[src/rtl/dmem_arbiter.sv]
// dmem_arbiter: shares the single-port data memory between the CPU load/store
// port (C) and the debug/DMA loader port (D). One access per cycle, single-cycle
// grant, read data returned one cycle after the grant to the requester that won.
//
// Ports
//   clk, res               clock, asynchronous active-low reset
//   c_req/c_we/c_addr/c_wdata   CPU request inputs
//   c_gnt                  CPU access issued this cycle (combinational)
//   c_rvalid/c_rdata       CPU read return
//   d_*                    same set for the debug/DMA requester
//   m_en/m_we/m_addr/m_wdata    memory access (combinational from the winner)
//   m_rdata                memory read data, valid the cycle after a read strobe
//   c_cnt/d_cnt            saturating counts of granted accesses
//
// Configuration
//   CPU_PRIORITY_EN  defined: C wins ties, D is force-granted after MAX_WAIT
//                    consecutive denied cycles. Undefined: round-robin on ties.
module dmem_arbiter #(
    parameter int unsigned ADDR_W   = 6,
    parameter int unsigned DATA_W   = 32,
    parameter int unsigned MAX_WAIT = 4,
    parameter int unsigned CNT_W    = 16
) (
    input  logic              clk,
    input  logic              res,

    input  logic              c_req,
    input  logic              c_we,
    input  logic [ADDR_W-1:0] c_addr,
    input  logic [DATA_W-1:0] c_wdata,
    output logic              c_gnt,
    output logic              c_rvalid,
    output logic [DATA_W-1:0] c_rdata,

    input  logic              d_req,
    input  logic              d_we,
    input  logic [ADDR_W-1:0] d_addr,
    input  logic [DATA_W-1:0] d_wdata,
    output logic              d_gnt,
    output logic              d_rvalid,
    output logic [DATA_W-1:0] d_rdata,

    output logic              m_en,
    output logic              m_we,
    output logic [ADDR_W-1:0] m_addr,
    output logic [DATA_W-1:0] m_wdata,
    input  logic [DATA_W-1:0] m_rdata,

    output logic [CNT_W-1:0]  c_cnt,
    output logic [CNT_W-1:0]  d_cnt
);

    // rd_own encoding: 0 = C, 1 = D
    localparam logic OWN_C = 1'b0;
    localparam logic OWN_D = 1'b1;

    logic             rd_pend_q, rd_pend_d;
    logic             rd_own_q,  rd_own_d;
    logic [CNT_W-1:0] c_cnt_q,   c_cnt_d;
    logic [CNT_W-1:0] d_cnt_q,   d_cnt_d;
    logic             c_wins_tie;

`ifdef CPU_PRIORITY_EN
    localparam int unsigned WAIT_W = $clog2(MAX_WAIT + 1);

    logic [WAIT_W-1:0] wait_cnt_q, wait_cnt_d;

    // C keeps ties unless D has been starved for MAX_WAIT cycles
    always_comb begin
        c_wins_tie = (wait_cnt_q != WAIT_W'(MAX_WAIT));
    end

    // Consecutive cycles D was asking but lost
    always_comb begin
        wait_cnt_d = wait_cnt_q;
        if (!d_req || d_gnt) begin
            wait_cnt_d = '0;
        end else if (wait_cnt_q != WAIT_W'(MAX_WAIT)) begin
            wait_cnt_d = wait_cnt_q + WAIT_W'(1);
        end
    end

    always_ff @(posedge clk or negedge res) begin
        if (!res) begin
            wait_cnt_q <= '0;
        end else begin
            wait_cnt_q <= wait_cnt_d;
        end
    end
`else
    // last_win encoding: 0 = C, 1 = D; resets to D so C takes the first tie
    logic last_win_q, last_win_d;

    always_comb begin
        c_wins_tie = (last_win_q == OWN_D);
    end

    always_comb begin
        last_win_d = last_win_q;
        if (c_gnt) begin
            last_win_d = OWN_C;
        end else if (d_gnt) begin
            last_win_d = OWN_D;
        end
    end

    always_ff @(posedge clk or negedge res) begin
        if (!res) begin
            last_win_q <= OWN_D;
        end else begin
            last_win_q <= last_win_d;
        end
    end
`endif

    // Grant and memory mux; nothing is granted while reset is held
    always_comb begin
        c_gnt   = 1'b0;
        d_gnt   = 1'b0;
        m_en    = 1'b0;
        m_we    = 1'b0;
        m_addr  = '0;
        m_wdata = '0;
        if (res) begin
            c_gnt = c_req && (!d_req || c_wins_tie);
            d_gnt = d_req && (!c_req || !c_wins_tie);
        end
        if (c_gnt) begin
            m_en    = 1'b1;
            m_we    = c_we;
            m_addr  = c_addr;
            m_wdata = c_wdata;
        end else if (d_gnt) begin
            m_en    = 1'b1;
            m_we    = d_we;
            m_addr  = d_addr;
            m_wdata = d_wdata;
        end
    end

    // Track which requester owns the read returning next cycle
    always_comb begin
        rd_pend_d = m_en && !m_we;
        rd_own_d  = rd_own_q;
        if (m_en && !m_we) begin
            rd_own_d = d_gnt ? OWN_D : OWN_C;
        end
    end

    // Saturating grant counters
    always_comb begin
        c_cnt_d = c_cnt_q;
        d_cnt_d = d_cnt_q;
        if (c_gnt && (c_cnt_q != {CNT_W{1'b1}})) begin
            c_cnt_d = c_cnt_q + CNT_W'(1);
        end
        if (d_gnt && (d_cnt_q != {CNT_W{1'b1}})) begin
            d_cnt_d = d_cnt_q + CNT_W'(1);
        end
    end

    always_ff @(posedge clk or negedge res) begin
        if (!res) begin
            rd_pend_q <= 1'b0;
            rd_own_q  <= OWN_C;
            c_cnt_q   <= '0;
            d_cnt_q   <= '0;
        end else begin
            rd_pend_q <= rd_pend_d;
            rd_own_q  <= rd_own_d;
            c_cnt_q   <= c_cnt_d;
            d_cnt_q   <= d_cnt_d;
        end
    end

    // Read return: memory data goes only to the owner, the other side sees 0
    always_comb begin
        c_rvalid = rd_pend_q && (rd_own_q == OWN_C);
        d_rvalid = rd_pend_q && (rd_own_q == OWN_D);
        c_rdata  = c_rvalid ? m_rdata : '0;
        d_rdata  = d_rvalid ? m_rdata : '0;
        c_cnt    = c_cnt_q;
        d_cnt    = d_cnt_q;
    end

endmodule

[config.mk]
export PLATFORM = asap7
export DESIGN_NAME = dmem_arbiter
export DESIGN_NICKNAME = d
export VERILOG_FILES = /design/src/rtl/dmem_arbiter.sv
export SDC_FILE = /design/constraint.sdc
export NUM_CORES = 1
export LEC_CHECK = 0
export BUFFER_PORTS_ARGS = -buffer_cell BUFx4_ASAP7_75t_R
export CAP_MARGIN = 20
export CORE_ASPECT_RATIO = 1.1
export CORE_MARGIN = 3
export CORE_UTILIZATION = 42
export CORNER = BC
export CTS_BUF_LIST = BUFx4_ASAP7_75t_R BUFx8_ASAP7_75t_R
export DETAILED_ROUTE_END_ITERATION = 10
export PLACE_DENSITY = 0.82
export SYNTH_ARGS = -nofsm -noshare
export SYNTH_HDL_FRONTEND = slang
export SYNTH_SLANG_ARGS = --single-unit
[constraint.sdc]
# times in ps, capacitances in fF
create_clock -name clk -period 225 [get_ports clk]
set_clock_uncertainty 20 [all_clocks]
set_input_delay 33.75 -clock clk [delete_from_list [all_inputs] [get_ports clk]]
set_output_delay 33.75 -clock clk [all_outputs]
set_load 1 [all_outputs]
[asap7_excerpts/config.mk]
# From asap7/config.mk (excerpt)
# A value set with ?= is a default, which the design's own settings replace.
export DONT_USE_CELLS          = *x1p*_ASAP7* *xp*_ASAP7*
export DONT_USE_CELLS          += SDF* ICG*
export IO_PLACER_H             ?= M4
export IO_PLACER_V             ?= M5
export MIN_ROUTING_LAYER       ?= M2
export MIN_CLK_ROUTING_LAYER   ?= M4
export MAX_ROUTING_LAYER       ?= M7
[asap7_excerpts/tech.lef]
# From asap7/lef/asap7_tech_1x_201209.lef (excerpt)
LAYER M1
  TYPE ROUTING ;
  DIRECTION VERTICAL ;
  PITCH 0.036 ;
  WIDTH 0.018 ;
END M1
LAYER M2
  TYPE ROUTING ;
  DIRECTION HORIZONTAL ;
  WIDTH 0.018 ;
  PITCH 0.045 0.036 ;
END M2
LAYER M3
  TYPE ROUTING ;
  DIRECTION VERTICAL ;
  PITCH 0.036 ;
  WIDTH 0.018 ;
END M3
LAYER M4
  TYPE ROUTING ;
  DIRECTION HORIZONTAL ;
  PITCH 0.048 ;
  WIDTH 0.024 ;
END M4
LAYER M5
  TYPE ROUTING ;
  DIRECTION VERTICAL ;
  PITCH 0.048 ;
  WIDTH 0.024 ;
END M5
LAYER M6
  TYPE ROUTING ;
  DIRECTION HORIZONTAL ;
  PITCH 0.064 ;
  WIDTH 0.032 ;
END M6
LAYER M7
  TYPE ROUTING ;
  DIRECTION VERTICAL ;
  PITCH 0.064 ;
  WIDTH 0.032 ;
  TYPE ROUTING ;
  DIRECTION VERTICAL ;
END M7
# From asap7/lef/asap7sc7p5t_28_R_1x_220121a.lef (excerpt)
SITE asap7sc7p5t
  CLASS CORE ;
  SIZE 0.054 BY 0.270 ;
END asap7sc7p5t
[asap7_excerpts/setRC.tcl]
# From asap7/setRC.tcl (excerpt)
# kohm/um and fF/um, for estimates until the routed wires are extracted.
set_layer_rc -layer M2 -resistance 4.62311E-02 -capacitance 1.84542E-01
set_layer_rc -layer M3 -resistance 3.63251E-02 -capacitance 1.53955E-01
set_layer_rc -layer M4 -resistance 2.03083E-02 -capacitance 1.89434E-01
set_layer_rc -layer M5 -resistance 1.93005E-02 -capacitance 1.71593E-01
set_layer_rc -layer M6 -resistance 1.18619E-02 -capacitance 1.76146E-01
set_layer_rc -layer M7 -resistance 1.25311E-02 -capacitance 1.47030E-01
set_wire_rc -signal -resistance 3.23151E-02 -capacitance 1.73323E-01
set_wire_rc -clock -resistance 5.13971E-02 -capacitance 1.44549E-01
[asap7_excerpts/cells.lib]
/* Parts of the Liberty data used for synthesis and timing (excerpt, values as in the source). It
   holds, for a selection of cell families, the type with the most total area after synthesis (run
   1). Some cells of the worst setup path after layout (run 1) are included. Some of that path's
   arcs have their delay table, with only the index points near the path's slews and loads. Where
   several tables fit an arc's edges, the slowest sets its delay; tables that set no delay on this
   path are left out. The other tables are samples, cut to their first index points. All files have
   the units and conditions of the first. Everything else is left out. */
/* asap7/lib/NLDM/asap7sc7p5t_AO_RVT_FF_nldm_211120.lib.gz */
library (asap7sc7p5t_AO_RVT_FF_nldm_211120) {
  delay_model : table_lookup;
  capacitive_load_unit (1,ff);
  leakage_power_unit : "1pW";
  time_unit : "1ps";
  voltage_unit : "1V";
  nom_temperature : 0;
  nom_voltage : 0.77;
  operating_conditions (PVT_0P77V_0C) {
    process : 1;
    temperature : 0;
    voltage : 0.77;
  }
  lu_table_template (delay_template_7x7_x1) {
    variable_1 : input_net_transition;
    variable_2 : total_output_net_capacitance;
  }
  power_lut_template (power_template_7x7_x1) {
    variable_1 : input_transition_time;
    variable_2 : total_output_net_capacitance;
  }
  cell (AO21x2_ASAP7_75t_R) {
    area : 0.10206;
    pin (Y) {
      direction : output;
      function : "(A1 * A2) + (B)";
      max_capacitance : 92.16;
      timing () {
        related_pin : "A1";
        timing_sense : positive_unate;
        timing_type : combinational;
        cell_rise (delay_template_7x7_x1) {
          index_1 ("10, 20");
          index_2 ("1.44, 2.88, 5.76, 11.52");
          values ( \
            "15.9073, 18.4379, 22.793, 30.7305", \
            "17.6515, 20.1772, 24.5338, 32.458" \
          );
        }
      }
    }
    pin (A1) {
      direction : input;
      capacitance : 0.619635;
    }
    pin (A2) {
      direction : input;
      capacitance : 0.635558;
    }
    pin (B) {
      direction : input;
      capacitance : 0.635811;
    }
  }
  cell (AO32x1_ASAP7_75t_R) {
    area : 0.11664;
    leakage_power () {
      value : 81.0493;
    }
    pin (Y) {
      direction : output;
      function : "(A1 * A2 * A3) + (B1 * B2)";
      max_capacitance : 46.08;
      timing () {
        related_pin : "B1";
        timing_sense : positive_unate;
        timing_type : combinational;
        when : "(A1 * A2 * !A3 * B2)";
        cell_fall (delay_template_7x7_x1) {
          index_1 ("5, 10");
          index_2 ("1.44, 2.88");
          values ( \
            "22.8672, 26.9813", \
            "24.1981, 28.2935" \
          );
        }
      }
      internal_power () {
        related_pin : "B2";
        when : "(!A1 * !A2 * !A3 * B1)";
        rise_power (power_template_7x7_x1) {
          index_1 ("5, 10, 20");
          index_2 ("0.72, 1.44, 2.88");
          values ( \
            "0.130127, 0.134861, 0.140233", \
            "0.126424, 0.130827, 0.136158", \
            "0.122802, 0.124407, 0.130467" \
          );
        }
      }
    }
    pin (A1) {
      direction : input;
      capacitance : 0.555933;
    }
    pin (A2) {
      direction : input;
      capacitance : 0.469737;
    }
    pin (A3) {
      direction : input;
      capacitance : 0.517448;
    }
    pin (B1) {
      direction : input;
      capacitance : 0.485909;
    }
    pin (B2) {
      direction : input;
      capacitance : 0.443089;
    }
  }
}
/* asap7/lib/NLDM/asap7sc7p5t_INVBUF_RVT_FF_nldm_220122.lib.gz */
library (asap7sc7p5t_INVBUF_RVT_FF_nldm_211120) {
  lu_table_template (delay_template_7x7_x1) {
    variable_1 : input_net_transition;
    variable_2 : total_output_net_capacitance;
  }
  cell (BUFx4f_ASAP7_75t_R) {
    area : 0.11664;
    pin (Y) {
      direction : output;
      function : "A";
      max_capacitance : 184.32;
      timing () {
        related_pin : "A";
        timing_sense : positive_unate;
        timing_type : combinational;
        cell_fall (delay_template_7x7_x1) {
          index_1 ("10, 20");
          index_2 ("2.88, 5.76, 11.52");
          values ( \
            "14.5053, 16.6978, 20.4654", \
            "17.5658, 19.7144, 23.497" \
          );
        }
      }
    }
    pin (A) {
      direction : input;
      capacitance : 1.08995;
    }
  }
  cell (BUFx6f_ASAP7_75t_R) {
    area : 0.1458;
    pin (Y) {
      direction : output;
      function : "A";
      max_capacitance : 184.32;
      timing () {
        related_pin : "A";
        timing_sense : positive_unate;
        timing_type : combinational;
        cell_fall (delay_template_7x7_x1) {
          index_1 ("10, 20");
          index_2 ("2.88, 5.76, 11.52");
          values ( \
            "13.3651, 14.9841, 17.745", \
            "16.4406, 18.0847, 20.795" \
          );
        }
      }
    }
    pin (A) {
      direction : input;
      capacitance : 1.33316;
    }
  }
  cell (INVx1_ASAP7_75t_R) {
    area : 0.04374;
    pin (Y) {
      direction : output;
      function : "!A";
      max_capacitance : 46.08;
      timing () {
        related_pin : "A";
        timing_sense : negative_unate;
        timing_type : combinational;
        cell_rise (delay_template_7x7_x1) {
          index_1 ("20, 40, 80");
          index_2 ("0.72, 1.44, 2.88");
          values ( \
            "8.68634, 11.5546, 16.0743", \
            "11.5826, 15.3862, 21.4407", \
            "15.5679, 20.7902, 28.861" \
          );
        }
      }
    }
    pin (A) {
      direction : input;
      capacitance : 0.683716;
    }
  }
  cell (INVx4_ASAP7_75t_R) {
    area : 0.08748;
    pin (Y) {
      direction : output;
      function : "!A";
      max_capacitance : 184.32;
      timing () {
        related_pin : "A";
        timing_sense : negative_unate;
        timing_type : combinational;
        cell_fall (delay_template_7x7_x1) {
          index_1 ("10, 20, 40");
          index_2 ("2.88, 5.76, 11.52, 23.04");
          values ( \
            "5.67323, 7.83062, 11.2904, 18.0819", \
            "7.1301, 9.94438, 14.2799, 21.2275", \
            "8.92144, 12.7233, 18.5092, 27.2137" \
          );
        }
      }
    }
    pin (A) {
      direction : input;
      capacitance : 2.5933;
    }
  }
}
/* asap7/lib/NLDM/asap7sc7p5t_SIMPLE_RVT_FF_nldm_211120.lib.gz */
library (asap7sc7p5t_SIMPLE_RVT_FF_nldm_250407) {
  cell (AND3x1_ASAP7_75t_R) {
    area : 0.08748;
    cell_leakage_power : 64.4823;
    leakage_power () {
      value : 64.4823;
    }
    pin (Y) {
      direction : output;
      function : "(A * B * C)";
      max_capacitance : 46.08;
    }
    pin (A) {
      direction : input;
      capacitance : 0.653322;
    }
    pin (B) {
      direction : input;
      capacitance : 0.612447;
    }
    pin (C) {
      direction : input;
      capacitance : 0.645417;
    }
  }
}
/* asap7/lib/NLDM/asap7sc7p5t_SEQ_RVT_FF_nldm_220123.lib */
library (asap7sc7p5t_SEQ_RVT_FF_nldm_220123) {
  lu_table_template (delay_template_7x7) {
    variable_1 : input_net_transition;
    variable_2 : total_output_net_capacitance;
  }
  power_lut_template (passive_power_template_7x1) {
    variable_1 : input_transition_time;
  }
  cell (DFFASRHQNx1_ASAP7_75t_R) {
    area : 0.37908;
    leakage_power () {
      value : 190.671;
    }
    pin (QN) {
      direction : output;
      function : "IQN";
      max_capacitance : 46.08;
      timing () {
        related_pin : "CLK";
        timing_sense : non_unate;
        timing_type : rising_edge;
        cell_fall (delay_template_7x7) {
          index_1 ("5, 10, 20");
          index_2 ("1.44, 2.88, 5.76");
          values ( \
            "40.4407, 46.7566, 56.3899", \
            "41.9779, 48.2945, 57.9249", \
            "44.7739, 51.0991, 60.73" \
          );
        }
      }
    }
    pin (CLK) {
      direction : input;
      capacitance : 0.503152;
      internal_power () {
        when : "(!D * !RESETN * !SETN * !QN)";
        rise_power (passive_power_template_7x1) {
          index_1 ("5, 10, 20");
          values ( \
            "0.3345, 0.32966, 0.324972" \
          );
        }
      }
    }
    pin (D) {
      direction : input;
      capacitance : 0.623429;
    }
    pin (RESETN) {
      direction : input;
      capacitance : 0.802909;
    }
    pin (SETN) {
      direction : input;
      capacitance : 1.16446;
    }
    ff (IQN,IQNN) {
      clear : "!SETN";
      clocked_on : "CLK";
      next_state : "!D";
      preset : "!RESETN";
    }
  }
}
# Cells and area after synthesis (run 1), for the excerpt's cell types
[synth_cells_by_type]
columns = ["lib_cell", "count", "total_area_um2"]
rows = [
  ["DFFASRHQNx1", 35, 13.268],
  ["AO32x1", 39, 4.549],
  ["AND3x1", 39, 3.412],
  ["INVx1", 39, 1.706],
  ["other types (23)", 162, 16.315],
  ["total", 314, 39.249],
]

# Slew, load and delay along the final worst setup path (run 1)
# Extracted parasitics: loads include the wires, and delays are computed at the effective capacitance, not at the whole load.
[layout_launch]
path_type = "flip-flop to output port"
launch_clk_at_ps = 41.2
[layout_path_arcs]
columns = ["lib_cell", "arc", "edge_in_out", "wire_delay_in_ps", "in_slew_ps", "fanout", "output_load_fF", "arc_delay_ps", "out_arrival_ps"]
rows = [
  ["DFFASRHQNx1", "CLK->QN", "rise->fall", 0.0, 17.2, 2, 1.67, 45.0, 86.1],
  ["INVx1", "A->Y", "fall->rise", 0.2, 20.6, 2, 1.50, 11.9, 98.2],
  ["AO21x2", "A1->Y", "rise->rise", 0.1, 14.4, 2, 3.50, 20.0, 118.3],
  ["INVx4", "A->Y", "rise->fall", 0.3, 14.8, 6, 8.97, 10.3, 128.8],
  ["BUFx6f", "A->Y", "fall->fall", 0.6, 16.1, 5, 4.89, 15.9, 145.3],
  ["AO32x1", "B1->Y", "fall->fall", 0.6, 8.8, 2, 1.96, 25.3, 171.3],
  ["BUFx4f", "A->Y", "fall->fall", 0.1, 14.9, 1, 2.16, 15.3, 186.7],
]
[layout_path_end]
arrival_ps = 187.4
required_time_ps = 171.2
path_slack_ps = -16.1

==> qor.csv, run 1 <==
metric;value;unit
vias_per_cell;6.70;
finalHoldViolCount;2;
htree_levels;2;
final-max-slew-violation-count;0;
fin_crit;241;ps
drive_above_1_share;59.7;%
ant_nets;0;
worstSetupStartpointType;register;
clkTransAtPathRegs;18;ps
grt_overflow;0;
grt_pass1_vias;4417;
grt_pass1_wl;2.86;mm
port_buffers;253;
crit_required;171;ps
layout.nets;749;
utilization;82.8;%
numCtsBuffers;5;
synth.cell_area;39.2;um^2
num_io_pins;254;
hpwl;1.78;mm
synth-seq-cells;35;
core-area;89.2;um^2
fin_crit_sh;107;%
endpoint_kind;output pin;
fillCellCount;447;
chipWidth;15.2;um
cts_tree;built;
post_drt_wl_per_cell;2.95;um
rsz0062_at_grt;true;
hp-class;in -> async;
holdWs;-0.880;ps
fmax;4.15;GHz
synthTopCellsByArea;DFFASRHQNx1 34%, AO32x1 12%, AND3x1 8.7%;
maxCapViolations;0;
start_util;44.0;%
critical-path-slowest-cell;DFFASRHQNx1;
slowest_delay;45;ps
path_class;reg -> out;
synth_top_area_cell;DFFASRHQNx1;
cp_cell_sequence;INVx1, AO21x2, INVx4, BUFx6f, AO32x1, BUFx4f;
cts-root-buf;BUFx4;
dr.pass1.iters;4;
clkSinkCount;35;
powerDensity;18500;mW/mm^2
die_area;246;um^2
final_cell_mix;223 x BUFx4, 39 x AND3x1, 39 x AO32x1;
num_rows;36;
antenna_cells;0;
slew_headroom;75.3;%
grt_max_degree;37;
yosysUniqueCellTypes;27;
wl;2.09;mm
drc;0;
avgSynthCellArea;0.125;um^2
yosys_warnings;1;
yosysSeqAreaShare;33.8;%
worst_slack;-16.1;ps
drtIter0Drc;131;
netlist_instances;314;
setup_viol;40;
via_count;4744;
synth_top_area_share;33.8;%
worst_pin_slew;79.2;ps
clockBufferDepth;2;
die_y;16.1;um
violations;negative hold slack, negative setup slack;
globalRouteTotalUtil;9.61;%
p_leak;48.3;nW
crit_fanout;6;
mostFrequentLayoutCell;BUFx4;
area_growth;88.2;%
peakVddDrop;0.00634;V
regArea;13.3;um^2
multi_input_area;22.5;um^2
crit_arrival;187;ps
status;finished with violations;
clock_latency;42;ps
gp_congestion;0.561;
## flip-flops by register name, indices dropped and copies added, names as in the netlist
| register | cells |
|---|---|
| d_cnt | 16 |
| rd_own_q | 1 |
| c_cnt | 16 |
| rd_pend_q | 1 |
| c_wins_tie | 1 |
## path summary, 6_finish.rpt
check                      startpoint          to  slack, ps  cells past startpoint
max                        c_wins_tie        m_we        -16                      6
min                               res   d_cnt[10]       -0.9                      2
max reg2reg                  c_cnt[6]    c_cnt[3]         10                      4
min reg2reg                  c_cnt[7]    c_cnt[7]         23                      1
max in group asynchronous         res  c_wins_tie        148                      2
min in group clk                 c_we    rd_own_q          2                      4
## cells by family (layout without fill, tap and decap cells)
kind of cell	count (synthesis)	count (layout)	share of synthesized area (%)
other	1	35	0.111
and+or+nand+nor	129	129	30.2
xor gates and xnor gates	15	15	6.32
DFF	35	35	33.8
buffers and inverters	65	353	9.29
AOI/OAI and AO/OA	69	69	20.3
## report_power, final
part           leakage [nW]  internal (mW)  switching (mW)  total, mW
sequential             4.10          0.319          0.0543      0.373
combinational          43.6          0.498           0.350      0.848
clock                 0.544         0.0607          0.0886      0.149
total                  48.3          0.877           0.493       1.37
## critical path: cells and delay by family, from the launching register on
family          cells  cell delay (ps)
compound gates      2               45
flops               1               45
buf+inv             4               53
## synthesized netlist by cell type
cell         number
AND2x2           38
AND3x1           39
AND4x1            3
AO211x2           1
AO21x1            5
AO32x1           39
AOI211x1          1
AOI21x1           9
AOI22x1           1
BUFx2            23
BUFx3             3
DFFASRHQNx1      35
INVx1            39
NAND2x1           4
NOR2x1           13
NOR3x1            2
OA211x2           1
OA21x2            9
OAI21x1           3
OR2x2             1
OR3x1            10
OR3x2             1
OR4x1            12
OR5x1             6
TIEHIx1           1
XNOR2x1           5
XNOR2x2          10
## layer usage
metal | vias up | track usage [%] | share of wire [%] | wire, um
M7 | - | 0 | 0 | 0
M6 | 0 | 0 | 0 | 0
M5 | 0 | 5.83 | 11 | 236
M4 | 162 | 10.4 | 22 | 453
M3 | 459 | 17.3 | 42 | 872
M2 | 2398 | 14.6 | 25 | 525
M1 | 1725 | - | - | -
## timing repair
action | 4_1_cts | 5_1_grt
hold endpoints to repair | 2 | 0
gates cloned | 5 | 2
hold buffers | 3 | 0
setup buffers | 6 | 4
pin swaps | 8 | 12
setup endpoints to repair | 96 | 105
gates resized for setup | 59 | 14
## layout make-up
cell class	instances	share of cell area, %
repair buffers	306	43.3
multi-input cells	213	30.4
flip-flops and latches	35	18.0
well taps	72	2.84
inverters	39	2.39
tie cells	35	2.07
clock buffers	5	0.691
clock inverters	3	0.316
## stage by stage
stage          total power [mW]  cells  worst slack, ps  setup TNS, ps  area, um^2
6_report                   1.37    708            -16.1           -547        73.9
5_1_grt                    1.41    708            -22.2           -830        73.9
4_1_cts                    1.35    702            -17.7           -553        72.8
3_5_place_dp               1.18    680             1.91              0        69.8
3_3_place_gp               1.17    680             3.65              0        69.8
2_1_floorplan             0.759    348             14.6              0        40.7
No activity file was read; power rests on OpenSTA's default activity.
==> inputs of run 2 (changes only) <==
--- a/config.mk
+++ b/config.mk
@@ -13,7 +13,9 @@
 export CORNER = BC
 export CTS_BUF_LIST = BUFx4_ASAP7_75t_R BUFx8_ASAP7_75t_R
 export DETAILED_ROUTE_END_ITERATION = 10
+export GPL_TIMING_DRIVEN = 0
 export PLACE_DENSITY = 0.82
+export SKIP_CTS_REPAIR_TIMING = 1
 export SYNTH_ARGS = -nofsm -noshare
 export SYNTH_HDL_FRONTEND = slang
 export SYNTH_SLANG_ARGS = --single-unit
==> run 2 against run 1 <==
  * The run still ends with negative hold slack, negative setup slack unresolved
  * Register-to-register slack got worse by 5 ps
  * Utilization rose by 3.1 points
  * Clock-buffer cell count did not move
  * Via count rose by 1.3%
  * Critical path type unchanged
==> qor.csv, run 2 (synthesized netlist as in run 1, its figures left out) <==
metric;value;unit
area_growth;95.2;%
worst_slack;-23.9;ps
reg2reg_slack;5;ps
worstSetupStartpointType;register;
post_drt_wl_per_cell;3.03;um
crit_arrival;195;ps
globalRouteTotalUtil;9.19;%
design_area;76.6;um^2
setup_viol;67;
maxCapViolations;0;
holdWs;-0.267;ps
powerDensity;18100;mW/mm^2
rr_worst_depth;4;
wl;2.16;mm
rsz0062_at_grt;true;
place_area;68.7;um^2
hp-class;in -> reg;
grt_max_degree;39;
grt_pass1_vias;4327;
rr_endpoint;c_cnt[13];
tns;-1093;ps
min_from;res;
numCtsBuffers;5;
worst_pin_slew;117;ps
crit_required;171;ps
drive_above_1_share;61.0;%
violations;negative hold slack, negative setup slack;
utilization;85.9;%
vias_per_cell;6.72;
fmax;4.02;GHz
drc;0;
layout.nets;756;
clock_latency;42;ps
cts_tree;built;
final_cell_mix;186 x BUFx4, 63 x BUFx4f, 39 x AND3x1, 39 x AO32x1;
core-area;89.2;um^2
ant_nets;0;
holdPathEnd;c_wins_tie;
grt_overflow;0;
slew_headroom;63.6;%
finalHoldViolCount;1;
status;finished with violations;
final-max-slew-violation-count;0;
clkSinkCount;35;
crit_fanout;8;
chipWidth;15.2;um
gp_congestion;0.559;
start_util;44.0;%
die_y;16.1;um
via_count;4807;
port_buffers;253;
endpoint_kind;output pin;
grt_pass1_wl;2.76;mm
num_rows;36;
htree_levels;2;
hpwl;1.78;mm
peakVddDrop;0.00643;V
fin_crit_sh;111;%
p_leak;52.2;nW
antenna_cells;0;
holdPathStages;4;
mostFrequentLayoutCell;BUFx4;
path_class;reg -> out;
cts-root-buf;BUFx4;
clockBufferDepth;2;
drtIter0Drc;104;
dr.pass1.iters;4;
fin_crit;249;ps
clkTransAtPathRegs;18;ps
reg2reg_from;c_cnt[3];
num_io_pins;254;
die_area;246;um^2
p_total;1.39;mW
## run 2: cell types whose count changed in the layout (fill, tap and decap cells not counted), sizes merged
cell / change
BUF: +6
NOR2: +1
## run 2: power by group
| group | switching, mW | internal [mW] | total, mW |
|---|---|---|---|
| clock | 0.0908 | 0.0603 | 0.151 |
| sequential | 0.0955 | 0.319 | 0.414 |
| combinational | 0.323 | 0.500 | 0.823 |
| total | 0.509 | 0.879 | 1.39 |
## run 2: worst max-delay path, cell delays in order (launching register included)
cell	delay (ps)
DFFASRHQNx1	50
BUFx3	18
NAND2x2	10
BUFx6f	16
BUFx3	16
AO32x1	26
BUFx4f	14
## run 2: area by class of cell
type                            instances  area [um^2]
Multi-Input combinational cell        214         23.6
Tie cell                               35         1.53
Fill cell                             377         12.6
Inverter                               39         1.81
Sequential cell                        35         13.3
Buffer                                 24         2.87
Clock inverter                          3        0.233
Timing Repair Buffer                  288         30.7
Clock buffer                            5        0.510
Tap cell                               72         2.10
## run 2: how the worst max path moves through the flow
stage	from	cells after the start	end
2_1_floorplan	c_cnt[3]	5	c_cnt[3]
3_3_place_gp	res	7	m_addr[5]
3_5_place_dp	res	7	m_addr[5]
4_1_cts	c_wins_tie	6	m_addr[5]
5_1_grt	c_wins_tie	6	m_wdata[7]
6_report	c_wins_tie	6	m_addr[5]
## run 2: routing by layer
layer / part of all wire (%) / GRT usage [%] / wire length (um)
M3: 42 / 16.0 / 915
M6: 0.046 / 0 / 1
M7: 0 / 0 / 0
M2: 26 / 13.6 / 560
M5: 12 / 6.20 / 250
M4: 20 / 10.4 / 435
## run 2: per-stage QoR
stage                     cells  worst slack [ps]
final                       715             -23.9
after global routing        715             -29.7
after CTS                   681             -64.8
after detailed placement    673             -54.8
after global placement      673             -51.8
after floorplan             348              14.6
==> inputs of run 3 (changes only) <==
--- a/config.mk
+++ b/config.mk
@@ -13,7 +13,6 @@
 export CORNER = BC
 export CTS_BUF_LIST = BUFx4_ASAP7_75t_R BUFx8_ASAP7_75t_R
 export DETAILED_ROUTE_END_ITERATION = 10
-export GPL_TIMING_DRIVEN = 0
 export PLACE_DENSITY = 0.82
 export SKIP_CTS_REPAIR_TIMING = 1
 export SYNTH_ARGS = -nofsm -noshare
==> run 3 against run 2 <==
  * The run still ends with negative hold slack, negative setup slack unresolved
  * Non-clock buffer count shrank 17
  * Final cell count down 2.5%
  * Worst setup slack got worse by 1.7 ps
  * Sequential share of layout area increased by 1.1 points
  * Die area is the same
  * Clock-buffer cell count stayed put
  * Design area shrank 5.8%
  * Via count fell by 4.6%
  * Clock power about the same
  * Register-to-register slack gained 5 ps
  * Critical endpoint is now m_wdata[25]
  * Largest power group unchanged
==> qor.csv, run 3 (synthesized netlist as in run 1, its figures left out) <==
metric;value;unit
critical-path-slowest-cell;DFFASRHQNx1;
crit_arrival;197;ps
slew_headroom;75.0;%
drc;0;
numCtsBuffers;5;
via_count;4588;
crit_required;171;ps
wl;2.03;mm
maxCapViolations;0;
fin_crit_sh;111;%
dr.pass1.iters;4;
grt_pass1_vias;4272;
final_cell_mix;223 x BUFx4, 39 x AND3x1, 39 x AO32x1;
ant_nets;0;
grt_pass1_wl;2.76;mm
layout.nets;738;
p_leak;46.4;nW
rr_worst_depth;4;
fillCellCount;481;
p_sw_share;36.1;%
worst_slack;-25.6;ps
instances_no_fill;697;
clkTransAtPathRegs;18;ps
fmax;3.99;GHz
clockBufferDepth;2;
peakVddDrop;0.00602;V
hp-class;in -> async;
area_growth;83.8;%
final-max-slew-violation-count;0;
intPower;0.855;mW
path_class;reg -> out;
die_area;246;um^2
cp_cell_sequence;INVx1, AO21x1, INVx2, BUFx6f, AO32x1, BUFx4f;
design_area;72.1;um^2
cp_num_buf_inv;4;
port_buffers;253;
worst_pin_slew;80.0;ps
powerDensity;18500;mW/mm^2
crit_cells;6;
globalRouteTotalUtil;9.24;%
chipWidth;15.2;um
core-area;89.2;um^2
violations;negative hold slack, negative setup slack;
die_y;16.1;um
place_area;69.8;um^2
start_util;44.0;%
vias_per_cell;6.58;
grt_max_degree;39;
antenna_cells;0;
post_drt_wl_per_cell;2.91;um
path_delay_family;buffers and inverters;
endpoint_kind;output pin;
grt_overflow;0;
status;finished with violations;
mostFrequentLayoutCell;BUFx4;
p_switching;0.483;mW
rsz0062_at_grt;true;
fin_crit;251;ps
pwr-share-comb;61.0;%
worstSetupStartpointType;register;
num_rows;36;
clkSinkCount;35;
clock_latency;42;ps
clkPwrFrac;11.1;%
slowest_delay;49;ps
gp_congestion;0.561;
holdWs;-0.336;ps
wl_m4;444;um
reg2reg_slack;10;ps
htree_levels;2;
dp_cells;680;
utilization;80.8;%
hpwl;1.78;mm
drive_above_1_share;58.6;%
finalHoldViolCount;2;
cts_tree;built;
routed-wl-m3;842;um
seq_power_share;27.9;%
setup_viol;40;
drtIter0Drc;155;
crit_fanout;19;
m2Wirelength;513;um
num_io_pins;254;
cts-root-buf;BUFx4;
-- run 3: layer usage --
| metal | vias to the layer above | track usage (%) |
|---|---|---|
| M7 | - | 0 |
| M6 | 0 | 0 |
| M5 | 2 | 5.88 |
| M4 | 158 | 10.3 |
| M3 | 408 | 16.2 |
| M2 | 2316 | 14.1 |
| M1 | 1704 | - |
-- run 3: final timing paths --
check                                start          end
worst max-delay path            c_wins_tie  m_wdata[25]
min in group clk                      c_we     rd_own_q
worst min-delay path                   res    d_cnt[10]
worst max register to register    c_cnt[6]     c_cnt[3]
max in group asynchronous              res   c_wins_tie
worst min register to register    c_cnt[7]     c_cnt[7]
-- run 3: cell type report --
class,count,area (um^2),area share [%]
clock buffers,5,0.510,0.707
clock inverters,3,0.233,0.323
inverters,39,1.72,2.38
multi-input cells,213,22.4,31.1
flip-flops and latches,35,13.3,18.4
well taps,72,2.10,2.91
tie cells,35,1.53,2.12
repair buffers,295,30.4,42.1
-- run 3: worst register-to-register path: stages (launching register included) --
cell and delay (ps):
DFFASRHQNx1 45, OR5x1 46, OR4x1 47, AND3x1 25, XNOR2x2 22
-- run 3: per-stage QoR --
stage / total power, mW / worst slack, ps / setup TNS, ps
6_report: 1.34 / -25.6 / -892
4_1_cts: 1.33 / -36.5 / -1600
2_1_floorplan: 0.759 / 14.6 / 0
3_5_place_dp: 1.18 / 1.91 / 0
3_3_place_gp: 1.17 / 3.65 / 0
5_1_grt: 1.38 / -33.1 / -1214
-- run 3: power groups by stage --
stage	clock network, mW	registers, mW	logic (mW)
global route	0.155	0.378	0.851
CTS	0.149	0.372	0.808
floorplan	0	0.406	0.353
detailed placement	0	0.378	0.806
global placement	0	0.376	0.798
finish	0.148	0.373	0.816
